$ cat config.mk
export PLATFORM = asap7
export DESIGN_NAME = pc_gen
export DESIGN_NICKNAME = d
export VERILOG_FILES = /design/src/rtl/pc_gen.sv
export SDC_FILE = /design/constraint.sdc
export NUM_CORES = 1
export LEC_CHECK = 0
export ABC_AREA = 1
export ABC_CLOCK_PERIOD_IN_PS = 453
export BUFFER_PORTS_ARGS = -buffer_cell BUFx3_ASAP7_75t_R
export CAP_MARGIN = 20
export CORE_AREA = 1 1 13.1 10.9
export CORNER = WC
export CTS_CLUSTER_SIZE = 30
export DETAILED_ROUTE_END_ITERATION = 16
export DIE_AREA = 0 0 14.1 11.9
export PLACE_DENSITY = 0.77
export SETUP_SLACK_MARGIN = 5.0
export SYNTH_ARGS = -nofsm -noshare
export SYNTH_HDL_FRONTEND = slang
export SYNTH_SLANG_ARGS = --single-unit
$ cat constraint.sdc
# times in ps, capacitances in fF
create_clock -name clk -period 453 [get_ports clk]
set_input_delay 45.3 -clock clk [delete_from_list [all_inputs] [get_ports clk]]
set_output_delay 45.3 -clock clk [all_outputs]
set_load 2 [all_outputs]
$ cat src/rtl/pc_gen.sv
`default_nettype none
// ============================================================================
// Module   : pc_gen
// Brief    : Fetch-address generator feeding the IF stage. Holds PCF and
//            selects the next fetch PC from the sequential PCPlus4F, the EX
//            redirect target or the trap vector. Sequences the imem boot
//            warm-up, stall hold, and a halt on a misaligned redirect.
// Revision : 1.0 - initial release
// ============================================================================
module pc_gen #(
  parameter int              XLEN        = 32,
  parameter logic [XLEN-1:0] RESET_VEC   = '0,
  parameter int              BOOT_CYCLES = 2
) (
  input  logic            clk,
  input  logic            reset,
  input  logic            StallF,
  input  logic            PCSrcE,
  input  logic [XLEN-1:0] PCTargetE,
  input  logic            TrapE,
  input  logic [XLEN-1:0] TrapVec,
  input  logic [XLEN-1:0] PCPlus4F,
  output logic [XLEN-1:0] PCF,
  output logic            FetchValidF,
  output logic            MisalignF,
  output logic [XLEN-1:0] MisalignAddrF
);

  localparam int              CNT_W       = $clog2(BOOT_CYCLES + 1);
  localparam logic [CNT_W-1:0] C_BOOT_INIT = CNT_W'(BOOT_CYCLES - 1);
  localparam logic [XLEN-1:0]  C_ALIGN_MSK = ~XLEN'(3);

  typedef enum logic [1:0] {
    ST_BOOT = 2'd0,
    ST_RUN  = 2'd1,
    ST_HALT = 2'd2
  } state_t;

  state_t            state_q;
  logic [CNT_W-1:0]  bootcnt_q;
  logic [XLEN-1:0]   pcf_q;
  logic              valid_q;
  logic              misalign_q;
  logic [XLEN-1:0]   misaddr_q;

  // Trap vector low bits are not addressable; a redirect target is only
  // legal when word aligned.
  logic [XLEN-1:0]   w_trap_pc;
  logic              w_tgt_misaligned;

  assign w_trap_pc        = TrapVec & C_ALIGN_MSK;
  assign w_tgt_misaligned = |PCTargetE[1:0];

  // Boot/run/halt sequencer with next-PC selection and registered status outputs.
  always_ff @(posedge clk) begin
    if (reset) begin
      state_q    <= ST_BOOT;
      bootcnt_q  <= C_BOOT_INIT;
      pcf_q      <= RESET_VEC;
      valid_q    <= 1'b0;
      misalign_q <= 1'b0;
      misaddr_q  <= '0;
    end else begin
      // The misalign flag is a single-cycle pulse; only the RUN branch re-raises it.
      misalign_q <= 1'b0;
      case (state_q)
        ST_BOOT: begin
          // Redirects and stalls are meaningless while imem warms up.
          if (bootcnt_q == '0) begin
            state_q <= ST_RUN;
            valid_q <= 1'b1;
          end else begin
            bootcnt_q <= bootcnt_q - CNT_W'(1);
          end
        end
        ST_RUN: begin
          if (TrapE) begin
            pcf_q <= w_trap_pc;
          end else if (PCSrcE && !w_tgt_misaligned) begin
            // A redirect flushes any stalled fetch, so StallF loses here.
            pcf_q <= PCTargetE;
          end else if (PCSrcE) begin
            misalign_q <= 1'b1;
            misaddr_q  <= PCTargetE;
            state_q    <= ST_HALT;
            valid_q    <= 1'b0;
          end else if (!StallF) begin
            pcf_q <= PCPlus4F;
          end
        end
        ST_HALT: begin
          // Only a trap can restart fetching after a misaligned redirect.
          if (TrapE) begin
            pcf_q   <= w_trap_pc;
            state_q <= ST_RUN;
            valid_q <= 1'b1;
          end
        end
        default: begin
          state_q <= ST_BOOT;
          valid_q <= 1'b0;
        end
      endcase
    end
  end

  assign PCF           = pcf_q;
  assign FetchValidF   = valid_q;
  assign MisalignF     = misalign_q;
  assign MisalignAddrF = misaddr_q;

  // The fetch PC must stay word aligned whenever reset is not active.
  a_pcf_aligned: assert property (@(posedge clk) disable iff (reset) (pcf_q[1:0] == 2'b00));

endmodule
`default_nettype wire
* Word-level counts from Yosys, hierarchy flattened
Index checks and enable logic that the tools add are counted.
Operators by class: $add $sub $neg 1, $mul 0, divide/modulo/power cells 0, magnitude comparators 0, equal/unequal tests 9, shifts and indexed selects 0, muxes and demuxes 19, bitwise operators 4, reductions and logical operators 11
Operators by type and width (count):
- 2-to-1 mux 32 bit | 5
- case mux 32 bit (2 select lines) | 1
- 2-to-1 mux 2 bit | 5
- inequality test 2 bit (second input constant) | 5
- inequality test 4 bit (second input constant) | 2
- AND reduction 4 bit | 2
- 2-to-1 mux 1 bit | 6
- case mux 2 bit (3 select lines) | 1
- AND reduction 5 bit | 1
- logical NOT 2 bit | 2
- NOT 1 bit | 4
- OR reduction 4 bit | 1
- case mux 1 bit (3 select lines) | 1
- equality test 2 x 1 -> 1 bit (second input constant) | 1
- equality test 2 bit (second input constant) | 1
- AND reduction 2 bit | 1
- nonzero test 2 bit | 1
- OR reduction 2 bit | 1
- subtractor 2 x 1 -> 2 bit (second input constant) | 1
- logical AND 1 bit | 1
- logical NOT 1 bit | 1
Word-level totals: bits in registers 70, latch bits 0, bits in writable memories 0, ROM bits 0, memories 0

* Logic depth before layout (Yosys ltp)
Gate-level depths: netlist (run 1).
word-level depth 6, mapped depth 8

* Worst setup path after synthesis (run 1)
No wires, ideal clock.
path kind reg2reg, from reg state_q[0], to reg misaddr_q[18] (netlist: MisalignAddrF[18]), library setup time 28.3 ps, arrival time 346.6 ps, data required time 424.7 ps, slack 78.1 ps, stages on the path, launching flop included 8, buffers on the path 1, clock period less this slack 374.9 ps, cell sequence DFFHQNx1 -> INVx3 -> NAND3x1 -> INVx1 -> NAND2x2 -> BUFx2 -> OA21x2 -> OA21x2
Between the ends: cells in the longest elaborated chain, start to end 2
RTL lines:
- from (decl) | RTL line 39 | state_t state_q;
- from (signal assigned) | RTL line 57 | state_q <= ST_BOOT;
- from (signal assigned) | RTL line 70 | state_q <= ST_RUN;
- from (signal assigned) | RTL line 85 | state_q <= ST_HALT;
- equality test 2 x 1 -> 1 bit | RTL line 66 | case (state_q)
- AND reduction 4 bit (no source line)
- to (signal assigned) | RTL line 84 | misaddr_q <= PCTargetE;
- to (decl) | RTL line 44 | logic [XLEN-1:0] misaddr_q;
No other way between the ends. A chain may end at the register's enable or synchronous reset.

* Worst setup path in the final report (run 1)
from reg state_q[1], to reg pcf_q[16] (netlist: PCF[16])
Between the ends: cells in the longest elaborated chain, start to end 3, elaborated cells on any way between the ends 8
RTL lines:
- equality test 2 x 1 -> 1 bit / equality test 2 bit (equally long branches) | RTL line 66
- inequality test 4 bit (no source line) (tied with other cells)
- AND reduction 4 bit (no source line)
- to (signal assigned) | RTL line 78 | pcf_q <= w_trap_pc;
- to (signal assigned) | RTL line 81 | pcf_q <= PCTargetE;
- to (signal assigned) | RTL line 88 | pcf_q <= PCPlus4F;
- to (decl) | RTL line 41 | logic [XLEN-1:0] pcf_q;
Parallel ways exist; a longest one is shown, timed or not.

==> flow_metrics.py, run 1 <==
metrics = {
    "synthesis": {
        "ys_seq_elements": 69,
        "synth_area_leaders": "DFFHQNx1 (34%), OAI21x1 (19%), OA21x2 (11%)",
        "synth_fp_nets": 592,
        "synth.yosys.seq_area_share": 0.3445,
        "avgSynthCellArea_um2": 0.1190,
        "synth_cell_types": 20,
        "synth_area_um2": 58.41,
        "syn-instance-count": 491,
        "yosysWarnings": 1,
        "synth_top_cell_area_share": 0.3445,
        "yosys.area.top_type": "DFFHQNx1",
    },
    "placement": {
        "dp_hpwl_mm": 1.114,
        "port_buffers": 164,
        "dp.cells": 709,
        "globalplace.congestion": 0.5761,
    },
    "final_layout": {
        "multi_input_area_um2": 32.02,
        "ff_latch_area_um2": 20.12,
        "fin_nets": 752,
        "stdcell_count": 728,
        "layout-drive-gt1-share": 0.4131,
        "area_growth_pct": 30.73,
        "antenna_cells": 0,
        "fill_cells": 660,
    },
    "sta": {
        "finalCritPeriodShare": 0.9371,
        "rsz0062_at_grt": "false",
        "max_freq_mhz": 2356,
        "finalSetupTns_ps": 0,
        "finalSetupViolCount": 0,
        "worst_pin_slew_ps": 212.5,
        "drv_slew": 0,
        "hold_violations": 0,
        "clock_skew_ps": 5.626,
        "holdWs_ps": 6.631,
        "layout_min_cycle_time_ps": 424.5,
        "slew_headroom": 0.3358,
    },
    "floorplanning": {
        "core-area_um2": 117.0,
        "dieArea_um2": 167.8,
        "die_h_um": 11.90,
        "initial_core_util": 0.4990,
        "die_w_um": 14.10,
        "rows": 36,
        "num_io_pins": 167,
    },
    "power_and_ir_drop": {
        "p_leak_nw": 1013,
        "total_power_mw": 0.4032,
        "peakVddDrop_v": 0.002683,
        "p_per_area_nw_per_um2": 5281,
    },
    "setup_path": {
        "crit_path_start_kind": "flip-flop",
        "crit_family": "buffers and inverters",
        "cp_data_required_time_ps": 518,
        "crit_type": "reg -> reg",
        "path_max_fanout": 22,
        "end_kind": "flip-flop",
        "worst_path_most_repeated_cell": "OAI21x1",
        "path_buf_inv": 2,
        "cp.arrival_ps": 490,
        "cp_cell_sequence": "INVx1, NAND2x1, OAI21x1, OAI21x1, BUFx3, OAI21x1, AOI21x1",
        "cp_slowest_cell": "DFFHQNx1",
        "slowest_delay_ps": 114,
    },
    "global_route": {
        "overflow": 0,
        "grtUsageTotal": 0.1045,
        "grt_max_degree": 34,
        "grt_pass1_vias": 4692,
        "grt_pass1_wl_mm": 2.209,
    },
    "clocking": {
        "clk_path_buf_depth": 2,
        "clk_latency_ps": 91,
        "cts.sinks": 69,
        "path_clk_slew_ps": 35,
        "cts_tree": "done",
        "post-cts-setup-buffers": 0,
        "h-tree-depth": 3,
        "cts-root-buf": "BUFx4",
        "numCtsBuffers": 9,
    },
    "routing": {
        "viasPerCell": 6.551,
        "drt_first_pass_iters": 3,
        "drt_iter0_drc": 52,
        "wl_per_cell_um": 1.907,
        "drc": 0,
        "num_vias": 4769,
        "postRouteAntennaNets": 0,
        "wirelength_mm": 1.388,
    },
    "outcome": {
        "status": "completed",
    },
    "flow_run": {
        "cap_violations": 0,
    },
    "worst_hold_path": {
        "hold_path.class": "in -> reg",
    },
}
## placed cells by master (no fill, tap or decap)
cell type / n
BUFx24: 2
AND3x1: 3
OAI21x1: 95
BUFx4: 10
AOI21x1: 35
AO21x1: 5
NOR2x1: 34
NAND3x1: 1
BUFx2: 13
BUFx5: 1
BUFx3: 167
INVx2: 4
INVx3: 3
OA21x2: 63
BUFx6f: 2
INVx1: 73
AOI211x1: 1
AND2x2: 1
NOR2x2: 1
BUFx10: 3
DFFHQNx1: 69
OR3x1: 1
NAND2x1: 68
NAND2x2: 1
## synth_stat cells
master and count:
NAND2x2 1, NAND3x1 1, INVx2 1, NAND2x1 68, DFFHQNx1 69, INVx1 76, NOR2x1 34, NOR2x2 1
AOI211x1 1, BUFx2 31, AND3x1 3, OR3x1 1, BUFx4f 1, AOI21x1 35, AO21x1 5, AND2x2 1
OA21x2 63, BUFx6f 3, INVx3 1, OAI21x1 95
## worst reg2reg max path, stage by stage (launching register included)
cell	delay, ps
DFFHQNx1	114
INVx1	44
NAND2x1	37
OAI21x1	23
OAI21x1	28
BUFx3	89
OAI21x1	43
AOI21x1	22
## per-layer routing
layer | part of all wire | GRT usage | wire, um | vias up
M7 | 0 | 0 | 0 | -
M6 | 0 | 0 | 0 | 0
M5 | 0.075 | 0.04547 | 104 | 0
M4 | 0.11 | 0.04981 | 159 | 100
M3 | 0.41 | 0.1852 | 573 | 316
M2 | 0.40 | 0.2361 | 551 | 2465
M1 | - | - | - | 1888
## path summary, 6_finish.rpt
| path | start | end | slack [ps] | cells past startpoint |
|---|---|---|---|---|
| max reg2reg | state_q[1] | PCF[16] | 28 | 7 |
| max | state_q[1] | PCF[16] | 28 | 7 |
| min | PCPlus4F[1] | PCF[1] | 7 | 4 |
| min reg2reg | PCF[21] | PCF[21] | 94 | 3 |
## what timing repair did
item / in CTS / in global routing
endpoints found under the hold margin: 12 / 0
hold buffers: 3 / 0
gates resized for setup: 0 / 1
setup endpoints to repair: 0 / 3
## where the power goes
part | internal [mW] | switching [mW]
Combinational | 0.0485 | 0.0586
Sequential | 0.155 | 0.00260
Clock | 0.0856 | 0.0519
## area by class of cell
| class | instances | area share |
|---|---|---|
| sequential | 69 | 0.2635 |
| timing repair buffer | 184 | 0.2104 |
| clock buffer | 14 | 0.03151 |
| multi-input combinational | 309 | 0.4193 |
| inverter | 78 | 0.04583 |
| tap | 72 | 0.02750 |
| clock inverter | 2 | 0.001909 |
## sequential cells by signal, indices dropped and copies added, names as in the netlist
| name | flops |
|---|---|
| state_q | 2 |
| bootcnt_q | 2 |
| MisalignF | 1 |
| MisalignAddrF | 32 |
| PCF | 32 |
## stage by stage
stage,utilization,instance area (um2),worst slack (ps)
2_1_floorplan,-,58.41,78.10
3_3_place_gp,0.6286,73.57,36.26
3_5_place_dp,0.6286,73.57,33.58
4_1_cts,0.6522,76.34,26.23
5_1_grt,0.6523,76.36,12.73
6_report,0.6523,76.36,28.50
## cell families (layout without fill, tap and decap cells)
kind of cell,count (synthesis),in the layout,share of synthesized area
AND/OR/NAND/NOR,110,110,0.1680
flip-flops,69,69,0.3445
AO/OA/AOI/OAI,199,199,0.3802
buffers and inverters,113,278,0.1073
No activity file was read; power rests on OpenSTA's default activity.
==> run 2, diff against run 1 <==
--- a/config.mk
+++ b/config.mk
@@ -6,7 +6,7 @@
 export NUM_CORES = 1
 export LEC_CHECK = 0
 export ABC_AREA = 1
-export ABC_CLOCK_PERIOD_IN_PS = 453
+export ABC_CLOCK_PERIOD_IN_PS = 430
 export BUFFER_PORTS_ARGS = -buffer_cell BUFx3_ASAP7_75t_R
 export CAP_MARGIN = 20
 export CORE_AREA = 1 1 13.1 10.9
==> constraint.sdc (replaced) <==
# times in ps, capacitances in fF
create_clock -name clk -period 430 [get_ports clk]
set_input_delay 43 -clock clk [delete_from_list [all_inputs] [get_ports clk]]
set_output_delay 43 -clock clk [all_outputs]
set_load 2 [all_outputs]
==> run 2 against run 1 <==
  * First-iteration DRC count fell by 23%
  * Count of clock-buffer cells in the layout rose by 1
  * Highest routed layer unchanged
  * Global-route usage fell by 0.12 points
  * Critical endpoint is now PCF[19]
  * Via count fell by 0.61%
  * Clock power fell by 4%
  * Cell count did not move
  * Largest cell class unchanged
  * Total power rose by 2.3%
  * Worst setup slack got worse by 4.2 ps
==> flow_metrics.py, run 2 (synthesized netlist as in run 1, its figures left out) <==
metrics = {
    "final_layout": {
        "final_cell_mix": "BUFx3 (169), OAI21x1 (95), INVx1 (73)",
        "layout_commonest_cell": "BUFx3",
        "antenna_cells": 0,
        "fin_nets": 753,
        "area_growth_pct": 30.75,
        "layout-drive-gt1-share": 0.4131,
        "fin_area_um2": 76.37,
    },
    "setup_path": {
        "end_kind": "flip-flop",
        "crit_path_start_kind": "flip-flop",
        "crit_type": "reg -> reg",
        "cp_cell_sequence": "INVx1, NAND2x1, OAI21x1, OAI21x1, NOR2x2, BUFx6f, NAND2x1, AOI21x1",
        "cp_data_required_time_ps": 495,
        "path_max_fanout": 22,
        "cp.arrival_ps": 470,
        "cp_slowest_cell": "DFFHQNx1",
        "slowest_delay_ps": 109,
    },
    "routing": {
        "wl_per_cell_um": 1.889,
        "viasPerCell": 6.511,
        "num_vias": 4740,
        "drt_iter0_drc": 40,
        "postRouteAntennaNets": 0,
        "drt_first_pass_iters": 3,
        "drc": 0,
        "wirelength_mm": 1.375,
    },
    "floorplanning": {
        "initial_core_util": 0.4990,
        "num_io_pins": 167,
        "core-area_um2": 117.0,
        "rows": 36,
        "die_w_um": 14.10,
        "dieArea_um2": 167.8,
        "die_h_um": 11.90,
    },
    "sta": {
        "layout_min_cycle_time_ps": 405.7,
        "finalCritPeriodShare": 0.9434,
        "finalSetupTns_ps": 0,
        "rsz0062_at_grt": "false",
        "holdWs_ps": 5.848,
        "slew_headroom": 0.4059,
        "hold_violations": 0,
        "clock_skew_ps": 5.576,
        "max_freq_mhz": 2465,
        "fin_ws_ps": 24.33,
        "worst_pin_slew_ps": 190.1,
        "finalSetupViolCount": 0,
        "drv_slew": 0,
    },
    "global_route": {
        "grt_pass1_vias": 4710,
        "grtUsageTotal": 0.1033,
        "grt_max_degree": 37,
        "grt_pass1_wl_mm": 2.205,
        "overflow": 0,
    },
    "placement": {
        "pre_cts_ws_ps": 23.10,
        "dp_hpwl_mm": 1.116,
        "globalplace.congestion": 0.5808,
        "port_buffers": 164,
        "detailed_place.area_um2": 73.82,
    },
    "worst_hold_path": {
        "hold_path.class": "in -> reg",
    },
    "clocking": {
        "numCtsBuffers": 9,
        "cts-root-buf": "BUFx4",
        "h-tree-depth": 3,
        "clk_latency_ps": 90,
        "cts.sinks": 69,
        "path_clk_slew_ps": 34,
        "clk_path_buf_depth": 2,
        "cts_tree": "done",
    },
    "power_and_ir_drop": {
        "total_power_mw": 0.4124,
        "p_leak_nw": 1016,
        "peakVddDrop_v": 0.001696,
        "p_per_area_nw_per_um2": 5400,
    },
    "flow_run": {
        "cap_violations": 0,
    },
    "outcome": {
        "status": "completed",
    },
}
==> run 2: cell types whose count changed in the layout (fill, tap and decap cells not counted) <==
cell    before  now
BUFx6f       2    3
INVx3        3    1
BUFx3      167  169
BUFx4f       0    2
BUFx4       10    9
BUFx10       3    4
BUFx5        1    3
BUFx2       13    9
BUFx24       2    1
==> run 2: cell type report <==
cell class	count	area, um2
fillers	649	40.68
repair buffers	185	16.34
clock buffers	15	2.289
flip-flops and latches	69	20.12
well taps	72	2.100
inverters	78	3.499
multi-input cells	309	32.02
==> run 2: timing repair <==
action / 4_1_cts / 5_1_grt
hold endpoints to repair: 2 / 0
setup buffers: 0 / 1
hold buffers: 2 / 0
gates resized for setup: 0 / 3
setup endpoints to repair: 0 / 24
==> run 2: per-stage QoR <==
| step | utilization | cells |
|---|---|---|
| 2_1_floorplan | - | 491 |
| 3_3_place_gp | 0.6307 | 710 |
| 3_5_place_dp | 0.6307 | 710 |
| 4_1_cts | 0.6515 | 727 |
| 5_1_grt | 0.6525 | 728 |
| 6_report | 0.6525 | 728 |
==> run 2: worst max-delay path: cells and delay by family, from the launching register on <==
kind	cells	cell delay, ps
buffers and inverters	2	95
and+or+nand+nor	3	81
AOI/OAI and AO/OA	3	84
DFF	1	109
==> run 2: path summary, 6_finish.rpt <==
| path | startpoint | to | slack, ps | cells after the start |
|---|---|---|---|---|
| worst max-delay path | state_q[1] | PCF[19] | 24 | 8 |
| worst min-delay path | PCPlus4F[1] | PCF[1] | 6 | 4 |
| worst max register to register | state_q[1] | PCF[19] | 24 | 8 |
| worst min register to register | PCF[11] | PCF[11] | 94 | 3 |
==> run 2: routing by layer <==
metal  global-route usage  wire length (um)  up-vias
M1                      -                 -     1889
M2                 0.2346               521     2419
M3                 0.1850               581      332
M4                0.05053               176      100
M5                0.03959                95        0
M6                      0                 0        0
M7                      0                 0        -
==> run 2: report_power, final <==
part / switching (mW) / internal [mW] / leakage (nW)
combinational: 0.0617 / 0.0515 / 792
sequential: 0.00270 / 0.164 / 181
clock: 0.0507 / 0.0813 / 43.6
total: 0.115 / 0.296 / 1020
==> run 3, diff against run 2 <==
--- a/config.mk
+++ b/config.mk
@@ -6,15 +6,15 @@
 export NUM_CORES = 1
 export LEC_CHECK = 0
 export ABC_AREA = 1
-export ABC_CLOCK_PERIOD_IN_PS = 430
+export ABC_CLOCK_PERIOD_IN_PS = 352
 export BUFFER_PORTS_ARGS = -buffer_cell BUFx3_ASAP7_75t_R
 export CAP_MARGIN = 20
-export CORE_AREA = 1 1 13.1 10.9
+export CORE_AREA = 2.5 2.5 15.2 12.9
 export CORNER = WC
 export CTS_CLUSTER_SIZE = 30
 export DETAILED_ROUTE_END_ITERATION = 16
-export DIE_AREA = 0 0 14.1 11.9
-export PLACE_DENSITY = 0.77
+export DIE_AREA = 0 0 17.7 15.4
+export PLACE_DENSITY = 0.73
 export SETUP_SLACK_MARGIN = 5.0
 export SYNTH_ARGS = -nofsm -noshare
 export SYNTH_HDL_FRONTEND = slang
==> constraint.sdc (replaced) <==
# times in ps, capacitances in fF
create_clock -name clk -period 352 [get_ports clk]
set_input_delay 35.2 -clock clk [delete_from_list [all_inputs] [get_ports clk]]
set_output_delay 35.2 -clock clk [all_outputs]
set_load 2 [all_outputs]
==> run 3 against run 2 <==
  * The run now ends with negative setup slack unresolved
  * Hold slack got worse by 2.0 ps
  * Sequential cell count did not move
  * Design area rose by 7.9%
  * Largest power group unchanged
==> flow_metrics.py, run 3 (synthesized netlist as in run 1, its figures left out) <==
metrics = {
    "global_route": {
        "grtUsageTotal": 0.07705,
        "grt_pass1_wl_mm": 2.652,
        "grt_pass1_vias": 4817,
        "overflow": 0,
        "grt_max_degree": 37,
    },
    "clocking": {
        "path_clk_slew_ps": 35,
        "cts_tree": "done",
        "clk_path_buf_depth": 2,
        "numCtsBuffers": 9,
        "clk_latency_ps": 93,
        "cts.sinks": 69,
        "h-tree-depth": 3,
        "cts-root-buf": "BUFx4",
    },
    "placement": {
        "port_buffers": 164,
        "dp_hpwl_mm": 1.404,
        "globalplace.congestion": 0.5638,
    },
    "outcome": {
        "status": "complete, but fails checks",
        "violations": "negative setup slack",
    },
    "sta": {
        "layout_min_cycle_time_ps": 370.6,
        "holdWs_ps": 3.897,
        "worst_pin_slew_ps": 254.2,
        "hold_violations": 0,
        "fin_ws_ps": -18.61,
        "max_freq_mhz": 2698,
        "slew_headroom": 0.2056,
        "clock_skew_ps": 6.616,
        "finalCritPeriodShare": 1.053,
        "rsz0062_at_grt": "true",
        "finalSetupViolCount": 64,
        "drv_slew": 0,
    },
    "routing": {
        "wl_m2_um": 652,
        "wl_per_cell_um": 2.269,
        "viasPerCell": 6.350,
        "drt_first_pass_iters": 3,
        "wirelength_mm": 1.795,
        "wl_m3_um": 731,
        "num_vias": 5023,
        "dr_wl_m4_um": 265,
        "drt_iter0_drc": 122,
        "drc": 0,
        "postRouteAntennaNets": 0,
    },
    "final_layout": {
        "fin_nets": 813,
        "fin_util": 0.6527,
        "layout_commonest_cell": "BUFx3",
        "layout-drive-gt1-share": 0.4728,
        "area_growth_pct": 41.06,
        "fill_cells": 659,
        "antenna_cells": 0,
        "final_cell_mix": "BUFx3 (174), OAI21x1 (95), INVx1 (71)",
    },
    "power_and_ir_drop": {
        "peakVddDrop_v": 0.002184,
        "p_per_area_nw_per_um2": 6209,
        "p_leak_nw": 1137,
    },
    "setup_path": {
        "cp_cell_sequence": "BUFx3, NAND3x2, INVx2, NAND2x2, BUFx3, OA21x2, OA21x2",
        "slowest_delay_ps": 99,
        "crit_path_start_kind": "flip-flop",
        "cp_data_required_time_ps": 426,
        "cp.arrival_ps": 444,
        "crit_type": "reg -> reg",
        "end_kind": "flip-flop",
        "cp_slowest_cell": "DFFHQNx1",
        "path_max_fanout": 7,
    },
    "floorplanning": {
        "dieArea_um2": 272.6,
        "initial_core_util": 0.4627,
        "rows": 37,
        "die_w_um": 17.70,
        "die_h_um": 15.40,
        "core-area_um2": 126.2,
        "num_io_pins": 167,
    },
    "worst_hold_path": {
        "hold_path.class": "in -> reg",
    },
    "flow_run": {
        "cap_violations": 0,
    },
}
## run 3: worst paths after layout
path,startpoint,end,slack (ps),cells after the start
worst max-delay path,state_q[1],MisalignAddrF[20],-19,7
worst min-delay path,TrapVec[21],PCF[21],4,5
worst max register to register,state_q[1],MisalignAddrF[20],-19,7
worst min register to register,PCF[29],PCF[29],93,3
## run 3: timing repair
| item | in CTS | in global routing |
|---|---|---|
| gates resized for setup | 3 | 28 |
| pin swaps | 1 | 9 |
| endpoints found under the hold margin | 36 | 6 |
| setup endpoints to repair | 64 | 66 |
| setup buffers | 3 | 3 |
| hold buffers | 37 | 8 |
| gates cloned | 0 | 3 |
## run 3: through the flow
stage / setup TNS, ps / power (mW) / cell area, um2 / instances / setup WS (ps)
after floorplan: -570.5 / 0.3024 / 58.80 / 491 / -11.15
after global placement: -915.5 / 0.3528 / 75.07 / 722 / -19.21
after detailed placement: -1251 / 0.3542 / 75.07 / 722 / -25.86
after CTS: -762.2 / 0.5083 / 80.26 / 778 / -16.52
after global routing: -1647 / 0.5274 / 82.39 / 791 / -31.77
final: -946.1 / 0.5116 / 82.39 / 791 / -18.61
## run 3: per-layer routing
layer,track usage,share of wire,up-vias
M1,-,-,2009
M2,0.1581,0.36,2590
M3,0.1271,0.41,324
M4,0.05714,0.15,96
M5,0.04130,0.081,2
M6,0,0,2
M7,0,0,-
## run 3: where the power goes
group          switching, mW  internal [mW]
Combinational         0.0814         0.0751
Clock                 0.0651         0.0859
Sequential           0.00323          0.200
## run 3: final cells by class
cell class                      instances  area, um2  area share
Tap cell                               74      2.158     0.02619
Timing Repair Buffer                  245      22.09      0.2681
Sequential cell                        69      20.12      0.2442
Clock buffer                           15      2.027     0.02460
Inverter                               78      3.543     0.04300
Clock inverter                          1    0.07290   0.0008848
Multi-Input combinational cell        309      32.38      0.3930
## run 3: critical path: cells and delay by family, from the launching register on
| kind | cells | cell delay (ps) |
|---|---|---|
| flops | 1 | 99 |
| buf+inv | 3 | 115 |
| compound gates | 2 | 64 |
| simple gates | 2 | 72 |
